===== config.mk =====
export PLATFORM = ihp-sg13g2
export DESIGN_NAME = instruction_controller_flat
export DESIGN_NICKNAME = d
export VERILOG_FILES = /design/src/rtl/instruction_controller_pkg.sv /design/src/rtl/instruction_controller_if.sv /design/src/rtl/instruction_decoder.sv /design/src/rtl/instruction_controller.sv /design/src/flat_wrapper.sv
export SDC_FILE = /design/constraint.sdc
export NUM_CORES = 1
export LEC_CHECK = 0
export ABC_AREA = 1
export BUFFER_PORTS_ARGS = -buffer_cell sg13g2_buf_2
export CAP_MARGIN = 30
export CORE_MARGIN = 20
export CORE_UTILIZATION = 40
export DETAILED_ROUTE_END_ITERATION = 6
export PLACE_DENSITY = 0.78
export SYNTH_ARGS = -nofsm -noshare
export SYNTH_HDL_FRONTEND = slang
export SYNTH_SLANG_ARGS = --single-unit

===== constraint.sdc =====
create_clock -name clk -period 2.1 [get_ports clk]
set_input_delay 0.21 -clock clk [delete_from_list [all_inputs] [get_ports clk]]
set_output_delay 0.21 -clock clk [all_outputs]
set_load 0.01 [all_outputs]

===== src/rtl/instruction_controller_pkg.sv =====
// rtl/instruction_controller_pkg.sv - shared encodings for the instruction sequencer
package instruction_controller_pkg;

  localparam int INSTR_W = 16;

  // Opcode / op field values
  localparam logic [2:0] OPC_MOV    = 3'b110;
  localparam logic [2:0] OPC_ALU    = 3'b101;
  localparam logic [1:0] OP_MOV_IMM = 2'b10;
  localparam logic [1:0] OP_MOV_REG = 2'b00;
  localparam logic [1:0] OP_ADD     = 2'b00;
  localparam logic [1:0] OP_CMP     = 2'b01;
  localparam logic [1:0] OP_AND     = 2'b10;
  localparam logic [1:0] OP_MVN     = 2'b11;

  // ALU operation used for a plain register move (0 + shifted B)
  localparam logic [1:0] ALU_ADD = 2'b00;

  // Writeback value select
  localparam logic [1:0] VSEL_C    = 2'b00;
  localparam logic [1:0] VSEL_IMM8 = 2'b01;

  typedef enum logic [2:0] {
    S_WAIT, S_DECODE, S_GETA, S_GETB, S_OPERATE, S_WRITE, S_WRITEIMM, S_ILLEGAL
  } state_t;

  typedef enum logic [2:0] {
    INS_MOV_IMM, INS_MOV_REG, INS_ADD, INS_CMP, INS_AND, INS_MVN, INS_ILLEGAL
  } instr_kind_t;

  function automatic logic [INSTR_W-1:0] sext5(input logic [4:0] v);
    return {{(INSTR_W-5){v[4]}}, v};
  endfunction

  function automatic logic [INSTR_W-1:0] sext8(input logic [7:0] v);
    return {{(INSTR_W-8){v[7]}}, v};
  endfunction

endpackage


===== src/rtl/instruction_controller_if.sv =====
// rtl/instruction_controller_if.sv - start handshake and datapath control bundle
interface instruction_controller_if;
  import instruction_controller_pkg::*;

  logic               s;
  logic [INSTR_W-1:0] instr;
  logic               w;
  logic               illegal;
  logic [2:0]         readnum;
  logic [2:0]         writenum;
  logic               write;
  logic [1:0]         vsel;
  logic               loada;
  logic               loadb;
  logic               asel;
  logic               bsel;
  logic               loadc;
  logic               loads;
  logic [1:0]         shift;
  logic [1:0]         ALUop;
  logic [INSTR_W-1:0] sximm5;
  logic [INSTR_W-1:0] sximm8;

  modport master (
    output s, instr,
    input  w, illegal, readnum, writenum, write, vsel, loada, loadb,
           asel, bsel, loadc, loads, shift, ALUop, sximm5, sximm8
  );

  modport slave (
    input  s, instr,
    output w, illegal, readnum, writenum, write, vsel, loada, loadb,
           asel, bsel, loadc, loads, shift, ALUop, sximm5, sximm8
  );
endinterface


===== src/rtl/instruction_decoder.sv =====
// rtl/instruction_decoder.sv - field extraction, sign extension and classification of IR
module instruction_decoder
  import instruction_controller_pkg::*;
(
  input  logic [INSTR_W-1:0] i_ir,
  output logic [2:0]         o_rn,
  output logic [2:0]         o_rd,
  output logic [2:0]         o_rm,
  output logic [1:0]         o_sh,
  output logic [1:0]         o_op,
  output logic [INSTR_W-1:0] o_sximm5,
  output logic [INSTR_W-1:0] o_sximm8,
  output instr_kind_t        o_kind,
  output logic               o_legal
);

  logic [2:0] w_opcode;

  assign w_opcode = i_ir[15:13];
  assign o_op     = i_ir[12:11];
  assign o_rn     = i_ir[10:8];
  assign o_rd     = i_ir[7:5];
  assign o_sh     = i_ir[4:3];
  assign o_rm     = i_ir[2:0];
  assign o_sximm5 = sext5(i_ir[4:0]);
  assign o_sximm8 = sext8(i_ir[7:0]);
  assign o_legal  = (o_kind != INS_ILLEGAL);

  // Map opcode/op pairs onto the supported instruction set; anything else is illegal
  always_comb begin
    o_kind = INS_ILLEGAL;
    if (w_opcode == OPC_MOV) begin
      if (o_op == OP_MOV_IMM)      o_kind = INS_MOV_IMM;
      else if (o_op == OP_MOV_REG) o_kind = INS_MOV_REG;
    end else if (w_opcode == OPC_ALU) begin
      case (o_op)
        OP_ADD:  o_kind = INS_ADD;
        OP_CMP:  o_kind = INS_CMP;
        OP_AND:  o_kind = INS_AND;
        OP_MVN:  o_kind = INS_MVN;
        default: o_kind = INS_ILLEGAL;
      endcase
    end
  end

endmodule


===== src/rtl/instruction_controller.sv =====
// rtl/instruction_controller.sv - Moore sequencer driving register file and computation stage
module instruction_controller
  import instruction_controller_pkg::*;
#(
  parameter int DATA_W = 16
) (
  input  logic                      clk,
  input  logic                      reset,
  instruction_controller_if.slave   bus
);

  state_t              r_state;
  state_t              w_next;
  logic [DATA_W-1:0]   r_ir;

  logic [2:0]          w_rn, w_rd, w_rm;
  logic [1:0]          w_sh, w_op;
  logic [INSTR_W-1:0]  w_sximm5, w_sximm8;
  instr_kind_t         w_kind;
  logic                w_legal;

  instruction_decoder u_dec (
    .i_ir     (r_ir),
    .o_rn     (w_rn),
    .o_rd     (w_rd),
    .o_rm     (w_rm),
    .o_sh     (w_sh),
    .o_op     (w_op),
    .o_sximm5 (w_sximm5),
    .o_sximm8 (w_sximm8),
    .o_kind   (w_kind),
    .o_legal  (w_legal)
  );

  assign bus.sximm5 = w_sximm5;
  assign bus.sximm8 = w_sximm8;

  // State register; IR only loads on an accepted start in WAIT
  always_ff @(posedge clk) begin
    if (reset) begin
      r_state <= S_WAIT;
      r_ir    <= '0;
    end else begin
      r_state <= w_next;
      if (r_state == S_WAIT && bus.s) r_ir <= bus.instr;
    end
  end

  // Next-state and Moore control outputs from state and IR
  always_comb begin
    w_next       = r_state;
    bus.w        = 1'b0;
    bus.illegal  = 1'b0;
    bus.readnum  = 3'd0;
    bus.writenum = 3'd0;
    bus.write    = 1'b0;
    bus.vsel     = VSEL_C;
    bus.loada    = 1'b0;
    bus.loadb    = 1'b0;
    bus.asel     = 1'b0;
    bus.bsel     = 1'b0;
    bus.loadc    = 1'b0;
    bus.loads    = 1'b0;
    bus.shift    = 2'b00;
    bus.ALUop    = 2'b00;
    case (r_state)
      S_WAIT: begin
        bus.w = 1'b1;
        if (bus.s) w_next = S_DECODE;
      end
      S_DECODE: begin
        if (!w_legal) w_next = S_ILLEGAL;
        else begin
          case (w_kind)
            INS_MOV_IMM:                w_next = S_WRITEIMM;
            INS_ADD, INS_CMP, INS_AND:  w_next = S_GETA;
            default:                    w_next = S_GETB;
          endcase
        end
      end
      S_GETA: begin
        bus.readnum = w_rn;
        bus.loada   = 1'b1;
        w_next      = S_GETB;
      end
      S_GETB: begin
        bus.readnum = w_rm;
        bus.loadb   = 1'b1;
        w_next      = S_OPERATE;
      end
      S_OPERATE: begin
        // Single-operand forms zero the A input so the ALU passes or inverts B
        bus.shift = w_sh;
        bus.asel  = (w_kind == INS_MOV_REG) || (w_kind == INS_MVN);
        bus.ALUop = (w_kind == INS_MOV_REG) ? ALU_ADD : w_op;
        if (w_kind == INS_CMP) begin
          bus.loads = 1'b1;
          w_next    = S_WAIT;
        end else begin
          bus.loadc = 1'b1;
          w_next    = S_WRITE;
        end
      end
      S_WRITE: begin
        bus.writenum = w_rd;
        bus.vsel     = VSEL_C;
        bus.write    = 1'b1;
        w_next       = S_WAIT;
      end
      S_WRITEIMM: begin
        bus.writenum = w_rn;
        bus.vsel     = VSEL_IMM8;
        bus.write    = 1'b1;
        w_next       = S_WAIT;
      end
      S_ILLEGAL: begin
        bus.illegal = 1'b1;
        w_next      = S_WAIT;
      end
      default: w_next = S_WAIT;
    endcase
  end

endmodule


===== src/flat_wrapper.sv =====
// flat-port wrapper written by rule: the top's interface ports become plain ports
module instruction_controller_flat import instruction_controller_pkg::*;
#(
  parameter int DATA_W = 16
)
  (clk, reset, bus_s, bus_instr, bus_w, bus_illegal, bus_readnum, bus_writenum, bus_write, bus_vsel, bus_loada, bus_loadb, bus_asel, bus_bsel, bus_loadc, bus_loads, bus_shift, bus_ALUop, bus_sximm5, bus_sximm8);
  instruction_controller_if bus_i ();
  input  logic clk;
  input  logic reset;
  input wire logic [$bits(bus_i.s)-1:0] bus_s;
  input wire logic [$bits(bus_i.instr)-1:0] bus_instr;
  output wire logic [$bits(bus_i.w)-1:0] bus_w;
  output wire logic [$bits(bus_i.illegal)-1:0] bus_illegal;
  output wire logic [$bits(bus_i.readnum)-1:0] bus_readnum;
  output wire logic [$bits(bus_i.writenum)-1:0] bus_writenum;
  output wire logic [$bits(bus_i.write)-1:0] bus_write;
  output wire logic [$bits(bus_i.vsel)-1:0] bus_vsel;
  output wire logic [$bits(bus_i.loada)-1:0] bus_loada;
  output wire logic [$bits(bus_i.loadb)-1:0] bus_loadb;
  output wire logic [$bits(bus_i.asel)-1:0] bus_asel;
  output wire logic [$bits(bus_i.bsel)-1:0] bus_bsel;
  output wire logic [$bits(bus_i.loadc)-1:0] bus_loadc;
  output wire logic [$bits(bus_i.loads)-1:0] bus_loads;
  output wire logic [$bits(bus_i.shift)-1:0] bus_shift;
  output wire logic [$bits(bus_i.ALUop)-1:0] bus_ALUop;
  output wire logic [$bits(bus_i.sximm5)-1:0] bus_sximm5;
  output wire logic [$bits(bus_i.sximm8)-1:0] bus_sximm8;
  assign bus_i.s = bus_s;
  assign bus_i.instr = bus_instr;
  assign bus_w = bus_i.w;
  assign bus_illegal = bus_i.illegal;
  assign bus_readnum = bus_i.readnum;
  assign bus_writenum = bus_i.writenum;
  assign bus_write = bus_i.write;
  assign bus_vsel = bus_i.vsel;
  assign bus_loada = bus_i.loada;
  assign bus_loadb = bus_i.loadb;
  assign bus_asel = bus_i.asel;
  assign bus_bsel = bus_i.bsel;
  assign bus_loadc = bus_i.loadc;
  assign bus_loads = bus_i.loads;
  assign bus_shift = bus_i.shift;
  assign bus_ALUop = bus_i.ALUop;
  assign bus_sximm5 = bus_i.sximm5;
  assign bus_sximm8 = bus_i.sximm8;
  instruction_controller #(.DATA_W(DATA_W)) u_core (.clk(clk), .reset(reset), .bus(bus_i));
endmodule

---- Word-level counts from Yosys, hierarchy flattened ----
Cells that the tools add are included.
storage, ports and cells
  register bits ........................... 19
  input bits .............................. 19
  output and inout port bits .............. 53
operators by class
  equality and inequality tests ........... 19
  muxes and demuxes ....................... 26
  reduce and logical (&&, ||, !) cells .... 8
operator list
  operator              count
  $eq A3 B3 Y1 const B  8
  $mux W3               7
  $pmux W3 S2           3
  $pmux W3 S6           1
  $eq A3 B2 Y1 const B  4
  $pmux W3 S4           1
  $mux W1               11
  $eq A3 B1 Y1 const B  2
  $logic_not A3 Y1      2
  $mux W2               3
  $reduce_or A3 Y1      2
  $eq A2 B2 Y1 const B  2
  $ne A3 B3 Y1 const B  1
  $eq A2 B1 Y1 const B  1
  $logic_not A2 Y1      1
  $ne A2 B2 Y1 const B  1
  $reduce_or A2 Y1      1
  $logic_and A1 B1 Y1   1
  $logic_or A1 B1 Y1    1

---- Longest topological paths before layout ----
Gate-level depths: netlist of run 1.
  depth in word-level cells ............... 9
  depth in mapped cells ................... 7

---- Modules after synthesis ----
Synthesis of run 1 repeated with hierarchy kept, for this count alone.
unflattened totals
  cells, all modules ...................... 203
  area, all modules ....................... 2471.2 um2
modules (own cells, without submodules)
  module                  times used  cells an instance  area an instance (um2)  seq. area each (um2)
  instruction_controller  1           141                1988.6                  930.8
  instruction_decoder     1           62                 482.6                   0.0

---- Worst setup path before layout of run 1 ----
Ideal clock, no wire load.
  path kind ............................... reg-to-output
  from .................................... register u_core.r_state[0]
  to ...................................... output port bus_readnum[0]
  arrival ................................. 714 ps
  required time ........................... 1890 ps
  setup slack ............................. 1176 ps
  cell stages (with the launch flop) ...... 5
  buffers on the path ..................... 0
  cell sequence ........................... dfrbpq_1 > inv_1 > nor3_1 > inv_1 > o21ai_1
on the way
  cells in the longest elaborated chain, start to end .. 2
  elaborated cells between the ends (all ways) .. 3
  those cells by class .................... eq/ne (2); mux (1)
RTL lines
  what                    RTL line                      source
  start, declared         instruction_controller.sv:12  state_t r_state;
  start signal, assigned  instruction_controller.sv:44  r_state <= w_next;
  $eq A3 B2 Y1            instruction_controller.sv:66  case (r_state)
  $pmux W3 S2 (*)         instruction_controller.sv:66
  end, declared           flat_wrapper.sv:14            output wire logic [$bits(bus_i.readnum)-1:0] bus_readnum;
Mark *: on every way between the ends. The rest lies on a longest branch, timed or not.

---- Worst setup path in the final report of run 1 ----
Ends and elaborated chain as after synthesis.

==> out/metrics.csv, run 1 <==
metric,value,unit
run_status,completed,
hold_path_class,input pin to flip-flop,
via_count_of_the_first_global_routing_pass,1093,
route.antenna.remaining_nets,0,
postSynthCellCount,172,
post_cts_resize_count,0,
grt_start_max_net_pins,9,
initial_antenna_violation_count,0,
fin_util,55.37,%
yosys.area.top_type,sg13g2_dfrbpq_1,
setup.worst_path.end_class,primary output,
dpl_cell_area,2653,sq um
dieWidth,112.9,um
die_y,112.9,um
grt_util_metal3,8.592,%
finalHoldViolCount,0,
p_per_area,545.5,nW/um^2
area_growth_syn_to_layout,28.63,%
worst_hold_depth,2,
leakagePower,0.1499,uW
cts_sinks,19,
worst_skew_pair.late_latency,190,ps
grt.metal2_usage,15.38,%
grt_remaining_overflow,0,
final_min_period_over_clock_period,62.48,%
slew_headroom,88.86,%
timing.final.setup_violations,0,
synth_seq_area_share,43.85,%
cts_tree,done,
post_cts.repair.setup_buffers,0,
drv_fanout,0,
clock.fmax,0.7621,GHz
final_weighted_congestion_in_routability_driven_placement,0.5274,
worst_pin_slew,279.4,ps
power.switching,495.6,uW
maxCapViolations,0,
finalWirelength,5101,um
synthesis.area_per_instance,12.34,sq um
seq_power_share,49.6,%
yosysWarningCount,1,
final_layout_size_suffix_gt1_share,32.63,%
finalWorstPathRequiredPeriod,1312,ps
grt_first_pass_wirelength,7552,um
startpoint_type,flip-flop,
grt.metal4_usage,0,%
crit_path_dat,1100,ps
avg_vias_per_cell,4.771,
holdWs,156.8,ps
sw_frac_of_total,33.27,%
timing.setup.critical_path_class,flip-flop to primary output,
die_area,12740,sq um
cts-hold-fix-buffers,0,
clkTransAtPathRegs,40,ps
comb_power_share,38.7,%
cts-root-to-sink-buffers,2,
synth_top_cell_area_share,43.85,%
antenna-diode-count,0,
crit_path_max_fanout,5,
nFillCells,302,
syn-cell-area,2123,sq um
synth.top_cells.by_area,"sg13g2_dfrbpq_1, sg13g2_buf_1, sg13g2_o21ai_1",
ctsHtreeMaxLevel,2,
placementRows,18,
cts_buffers,5,
drt_first_iter_violations,55,
ir_drop,5.033,mV
clkPwrFrac,11.7,%
placement.io_buffers,69,
start_util,43.05,%
gr-max-usage-layer,Metal2,
number_of_top_level_design_ports,72,
power_report.internal_total,993.7,uW
skew,3.883,ps
fin_setup_tns,0,ps
detailedRoute.firstPassIterationCount,4,
rsz_0062_raised_after_global_routing,no,
timing_max_transition_violations_final,0,
route.detailed.drc,0,
total_via_count_after_detailed_routing,1126,
post_synth_num_cell_types,17,
grt_util_all_layers,5.770,%
floorplan.tapcells,0,
route.detailed.wl_per_inst,21.61,um
cts_root_buffer_type,sg13g2_buf_4,
place.detailed.hpwl,4314,um
design_area,2731,sq um
cp_data_required_time,1890,ps
core,4932,sq um
worstRegToRegCells,8,
synth_seq_cells,19,
finish.net_count,256,
## per-layer routing
metal   wire length [um]  part of all wire [%]
Metal5                 0                     0
Metal4                70                   1.4
Metal3              2197                    43
Metal2              2833                    56
## metrics by stage
stage	total power, uW	instances	setup WS [ps]
final	1489	236	787.8
after global routing	1590	236	639.9
after CTS	1506	236	770.6
after detailed placement	1332	230	932.7
after global placement	1317	230	953.8
after floorplan	1123	191	1176
## final timing paths
check,from,to,slack [ps]
worst max-delay path,u_core.r_state[0],bus_readnum[0],790
worst min-delay path,reset,u_core.r_state[2],160
worst max register to register,u_core.r_state[0],u_core.r_ir[14],910
worst min register to register,u_core.r_ir[5],u_core.r_ir[5],310
## cell type report
type | instances | area (sq um) | area share, %
Clock inverter | 1 | 5.443 | 0.1993
Sequential cell | 19 | 930.8 | 34.09
Multi-Input combinational cell | 84 | 727.6 | 26.64
Inverter | 29 | 157.9 | 5.781
Timing Repair Buffer | 77 | 684.0 | 25.05
Clock buffer | 5 | 72.58 | 2.658
Tie cell | 21 | 152.4 | 5.581
## placed cells by master (no fill, tap or decap), drive strengths merged
| cell | n |
|---|---|
| a21oi | 20 |
| buf | 82 |
| dfrbpq | 19 |
| inv | 30 |
| nand2 | 15 |
| nand2b | 1 |
| nand3 | 5 |
| nor2 | 10 |
| nor2b | 4 |
| nor3 | 5 |
| o21ai | 24 |
| tiehi | 19 |
| tielo | 2 |
## cell usage after synthesis
master	count
sg13g2_buf_4	2
sg13g2_buf_2	1
sg13g2_a21oi_1	20
sg13g2_tiehi	1
sg13g2_tielo	1
sg13g2_nor2_1	8
sg13g2_nand3_1	5
sg13g2_buf_1	35
sg13g2_nand2_2	1
sg13g2_o21ai_1	24
sg13g2_nand2_1	14
sg13g2_dfrbpq_1	19
sg13g2_nor2_2	2
sg13g2_nand2b_1	1
sg13g2_inv_1	29
sg13g2_nor3_1	5
sg13g2_nor2b_1	4
## logic make-up (layout without fill, tap and decap cells)
family	count (synthesis)	in the layout	share of synthesized area [%]
compound gates	44	44	18.80
buf+inv	67	112	21.20
flops	19	19	43.85
other cells	2	21	0.6838
simple gates	40	40	15.47
## power by group through the flow
stage / registers (uW) / logic [uW] / clock network, uW
floorplan: 731 / 392 / 0
global placement: 741 / 576 / 0
detailed placement: 747 / 585 / 0
CTS: 741 / 586 / 178
global route: 752 / 644 / 194
finish: 739 / 576 / 174
## sequential cells by signal, indices dropped and copies added (netlist names)
register and cells:
u_core.r_state 3, u_core.r_ir 16
## critical path, cell delays in order, from the launching register on
cell,delay [ps]
sg13g2_dfrbpq_1,230
sg13g2_inv_1,80
sg13g2_nor3_1,220
sg13g2_inv_1,150
sg13g2_o21ai_1,110
sg13g2_buf_2,110
(Power assumes the default switching activity.)
==> run 2: changes to the inputs <==
==> constraint.sdc (replaced) <==
create_clock -name clk -period 1.3 [get_ports clk]
set_input_delay 0.13 -clock clk [delete_from_list [all_inputs] [get_ports clk]]
set_output_delay 0.13 -clock clk [all_outputs]
set_load 0.01 [all_outputs]
==> out/metrics.csv, run 2 (synthesized netlist as in run 1, its figures left out) <==
metric,value,unit
power.switching,805.4,uW
clkPwrFrac,11.3,%
placement.io_buffers,69,
route.detailed.wl_per_inst,20.77,um
placementRows,18,
post_cts.repair.setup_buffers,0,
worst_skew_pair.late_latency,190,ps
ctsHtreeMaxLevel,2,
clkTransAtPathRegs,40,ps
final_cell_mix,"sg13g2_buf_2, sg13g2_inv_1, sg13g2_o21ai_1",
route.antenna.remaining_nets,0,
regMostFlops,u_core.r_ir,
die_y,112.9,um
cts_buffers,5,
total_via_count_after_detailed_routing,1084,
worst_pin_slew,255.4,ps
slew_headroom,89.81,%
p_per_area,878.2,nW/um^2
sw_frac_of_total,33.32,%
startpoint_type,flip-flop,
finalWirelength,4923,um
final_min_period_over_clock_period,90.42,%
cts_root_buffer_type,sg13g2_buf_4,
cts-root-to-sink-buffers,2,
grt_remaining_overflow,0,
finish.net_count,257,
layout.cells.most_common,sg13g2_buf_2,
maxCapViolations,0,
timing.setup.critical_path_class,flip-flop to primary output,
nFillCells,302,
fin_setup_tns,0,ps
holdWs,84.61,ps
die_area,12740,sq um
avg_vias_per_cell,4.574,
power_report.internal_total,1612,uW
crit_path_max_fanout,5,
drv_fanout,0,
ir_drop,3.665,mV
place.detailed.hpwl,4300,um
crit_path_dat,1050,ps
clock.fmax,0.8508,GHz
skew,1.795,ps
core,4932,sq um
metal4WireLength,84,um
cts_sinks,19,
run_status,completed,
start_util,43.05,%
route.detailed.drc,0,
number_of_top_level_design_ports,72,
finalHoldViolCount,0,
cp_data_required_time,1170,ps
multiInputGateArea,742.1,sq um
comb_power_share,39.1,%
initial_antenna_violation_count,0,
wl_metal2,2756,um
post_cts_resize_count,0,
area_growth_syn_to_layout,29.66,%
timing.final.setup_violations,0,
final_layout_size_suffix_gt1_share,33.33,%
leakagePower,0.1482,uW
floorplan.tapcells,0,
setup.worst_path.end_class,primary output,
drt_first_iter_violations,36,
footprint_of_the_flip_flops_and_latches,930.8,sq um
finalWorstPathRequiredPeriod,1175,ps
cts-hold-fix-buffers,0,
largest_registers,"u_core.r_ir: 16 flops, u_core.r_state: 3 flops",
dieWidth,112.9,um
cts_tree,done,
timing_max_transition_violations_final,0,
hold_path_class,input pin to flip-flop,
grt_start_max_net_pins,9,
grt_first_pass_wirelength,7488,um
grt_util_all_layers,5.579,%
metal3_wirelength,2083,um
seq_power_share,49.5,%
rsz_0062_raised_after_global_routing,no,
antenna-diode-count,0,
final_weighted_congestion_in_routability_driven_placement,0.5469,
largest_register_ffs,16,
detailedRoute.firstPassIterationCount,4,
via_count_of_the_first_global_routing_pass,1125,
## run 2: cell types whose count changed in the layout (fill, tap and decap cells not counted)
cell	change
sg13g2_buf_1	+1
sg13g2_nor3_2	+2
sg13g2_nor3_1	-2
## run 2: routing by layer
metal,GRT usage (%),vias up,share of wire [%]
Metal5,0,-,0
Metal3,8.276,9,42
Metal2,14.92,438,56
Metal1,-,637,-
Metal4,0,0,1.7
## run 2: per-stage QoR
stage / total power [uW] / instances / worst slack, ps / area [sq um] / utilization, %
floorplan: 1814 / 191 / 456.1 / 2261 / -
finish: 2417 / 237 / 124.6 / 2752 / 55.81
global route: 2569 / 237 / 10.43 / 2752 / 55.81
detailed placement: 2156 / 231 / 265.2 / 2660 / 53.94
CTS: 2430 / 237 / 44.43 / 2738 / 55.52
global placement: 2132 / 231 / 305.0 / 2660 / 53.94
## run 2: power by group through the flow
stage	clock network, uW	logic (uW)	registers [uW]
after floorplan	0	633	1180
after global placement	0	939	1190
after detailed placement	0	953	1200
after CTS	281	955	1190
after global routing	300	1050	1220
final	274	946	1200
## run 2: final cells by class
class | instances | share of cell area (%)
flip-flops and latches | 19 | 33.82
clock inverters | 1 | 0.1978
inverters | 29 | 5.735
repair buffers | 78 | 25.12
clock buffers | 5 | 2.637
tie cells | 21 | 5.537
multi-input cells | 84 | 26.96
## run 2: critical path, stage by stage (launching register included)
cell and delay (ps):
sg13g2_dfrbpq_1 230, sg13g2_inv_1 120, sg13g2_nor3_1 250, sg13g2_nand2_1 100, sg13g2_o21ai_1 50, sg13g2_buf_2 110
## run 2: worst paths after layout
check,start,endpoint,slack [ps],cells past startpoint
setup / recovery,u_core.r_state[1],bus_writenum[2],120,5
setup reg to reg,u_core.r_state[0],u_core.r_ir[0],350,7
hold / removal,reset,u_core.r_state[1],80,2
hold reg to reg,u_core.r_ir[13],u_core.r_ir[13],310,2
==> run 3: changes to the inputs <==
--- a/config.mk
+++ b/config.mk
@@ -11,7 +11,8 @@
 export CORE_MARGIN = 20
 export CORE_UTILIZATION = 40
 export DETAILED_ROUTE_END_ITERATION = 6
-export PLACE_DENSITY = 0.78
+export PLACE_DENSITY = 0.75
 export SYNTH_ARGS = -nofsm -noshare
 export SYNTH_HDL_FRONTEND = slang
+export SYNTH_HIERARCHICAL = 1
 export SYNTH_SLANG_ARGS = --single-unit
==> out/metrics.csv, run 3 <==
metric,value,unit
run_status,completed,
area_growth_syn_to_layout,21.59,%
die_y,118.6,um
antenna-diode-count,0,
post_layout_nonfiller_instances,255,
timing.setup.critical_path_class,flip-flop to primary output,
final_min_period_over_clock_period,89.55,%
start_util,41.78,%
yosysWarningCount,5,
largest_registers,"u_core/r_ir: 16 flops, u_core/r_state: 3 flops",
avg_vias_per_cell,4.639,
hold_path_class,input pin to flip-flop,
finalWirelength,5551,um
post_synth_num_cell_types,22,
synth_top_cell_area_share,37.67,%
largest_register_ffs,16,
postSynth.topFlopCell,sg13g2_dfrbpq_1,
finalWorstPathRequiredPeriod,1164,ps
leakagePower,0.1916,uW
slowest_stage,sg13g2_dfrbpq_1,
synthesis.area_per_instance,12.17,sq um
fin_setup_tns,0,ps
via_count_of_the_first_global_routing_pass,1257,
die_area,14070,sq um
finish.net_count,275,
place.detailed.hpwl,4674,um
syn-cell-area,2471,sq um
synth.top_cells.by_area,"sg13g2_dfrbpq_1, sg13g2_buf_1, sg13g2_nor2_1",
nFillCells,385,
core,5915,sq um
worst_skew_pair.late_latency,190,ps
placement.io_buffers,69,
cts-hold-fix-buffers,0,
detailedRoute.firstPassIterationCount,4,
critical_path.top_delay_family,simple AND/OR/NAND/NOR gates,
grt_util_all_layers,5.620,%
route.antenna.remaining_nets,0,
number_of_top_level_design_ports,72,
p_per_area,875.0,nW/um^2
grt_remaining_overflow,0,
cp_data_required_time,1170,ps
placed_cells_incl_taps,248,
regMostFlops,u_core/r_ir,
cts-root-to-sink-buffers,2,
cts_root_buffer_type,sg13g2_buf_4,
total_via_count_after_detailed_routing,1183,
ir_drop,7.001,mV
timing.critical_path.slowest_cell_delay,220,ps
synth_seq_cells,19,
layout.cells.most_common,sg13g2_buf_2,
startpoint_type,flip-flop,
metal4WireLength,2,um
finalHoldViolCount,0,
ctsHtreeMaxLevel,2,
final_weighted_congestion_in_routability_driven_placement,0.5568,
placementRows,20,
yosys.area.top_type,sg13g2_dfrbpq_1,
maxCapViolations,0,
slew_headroom,87.87,%
final_cell_mix,"sg13g2_buf_2, sg13g2_nor2_1, sg13g2_dfrbpq_1, sg13g2_tiehi, sg13g2_inv_1",
cts_buffers,5,
postSynthCellCount,203,
skew,3.239,ps
drt_first_iter_violations,60,
setup.worst_path.end_class,primary output,
cts_sinks,19,
grt_start_max_net_pins,9,
yosysMostFrequentCell,sg13g2_buf_1,
fin_util,50.80,%
rsz_0062_raised_after_global_routing,no,
critical_path.n_buffers_inverters,2,
grt_first_pass_wirelength,8330,um
timing_max_transition_violations_final,0,
synth_seq_area_share,37.67,%
floorplan.tapcells,0,
critical_path.cell_chain,"nand2_2, nor3_1, nor2_2, inv_1, nand2_1, nor2_2, nor3_1, buf_2",
synth_commonest_cells,"sg13g2_buf_1, sg13g2_nor2_1, sg13g2_dfrbpq_1, sg13g2_inv_1, sg13g2_nor3_1",
crit_path_max_fanout,4,
clkTransAtPathRegs,40,ps
dieWidth,118.6,um
worst_pin_slew,304.2,ps
timing.final.setup_violations,0,
drv_fanout,0,
wl_metal2,3320,um
metal3_wirelength,2228,um
cts_tree,done,
crit_path_dat,1030,ps
route.detailed.wl_per_inst,21.77,um
initial_antenna_violation_count,0,
route.detailed.drc,0,
clock.fmax,0.8590,GHz
final_layout_size_suffix_gt1_share,40.39,%
==> run 3: changes by cell type in the layout (fill, tap and decap cells not counted), sizes merged, moves of 2 or more <==
cell / before / now
nor2: 10 / 40
nor3: 5 / 26
o21ai: 24 / 6
a21oi: 20 / 5
inv: 30 / 23
nand2: 15 / 19
nand2b: 1 / 3
==> run 3: layout make-up <==
class                           instances  area (sq um)  share of cell area, %
Sequential cell                        19         930.8                  30.98
Clock inverter                          1         5.443                 0.1812
Tie cell                               21         152.4                  5.072
Clock buffer                            5         72.58                  2.415
Timing Repair Buffer                   79         698.5                  23.25
Multi-Input combinational cell        108          1003                  33.39
Inverter                               22         141.5                  4.710
==> run 3: metrics by stage <==
stage / setup slack [ps] / cell area (sq um) / total power (uW) / hold WS (ps)
floorplan: 433.9 / 2609 / 2044 / 252.9
global placement: 282.2 / 2890 / 2315 / 318.7
global route: 13.90 / 3005 / 2802 / 112.7
finish: 135.9 / 3005 / 2629 / 112.7
detailed placement: 241.3 / 2890 / 2341 / 313.7
CTS: 67.09 / 2968 / 2625 / 104.7
==> run 3: worst paths after layout <==
| check | from | end | slack [ps] | cells past startpoint |
|---|---|---|---|---|
| max | u_core/r_ir[15] | bus_ALUop[1] | 140 | 8 |
| min | reset | u_core/r_ir[3] | 110 | 2 |
| max reg2reg | u_core/r_state[0] | u_core/r_ir[12] | 210 | 6 |
| min reg2reg | u_core/r_ir[6] | u_core/r_ir[6] | 330 | 2 |
==> run 3: what timing repair did <==
action / CTS / global route
setup buffers: 0 / 1
gates resized for setup: 0 / 5
setup endpoints to repair: 0 / 10
==> run 3: routing by layer <==
layer   vias up  part of all wire (%)  track usage (%)
Metal2      502                    60            15.92
Metal1      679                     -                -
Metal5        -                     0                0
Metal4        0                 0.036          0.03425
Metal3        2                    40            7.649
==> run 3: kinds of logic after synthesis <==
kind of cell / count (synthesis) / synth area share [%]
flip-flops: 19 / 37.67
AND/OR/NAND/NOR: 97 / 35.39
other: 2 / 0.5874
AO/OA/AOI/OAI: 11 / 4.038
buffers and inverters: 74 / 22.32
==> run 3: power by group <==
group	switching, uW	internal, uW
registers	150	1090
logic	659	451
clock network	139	144
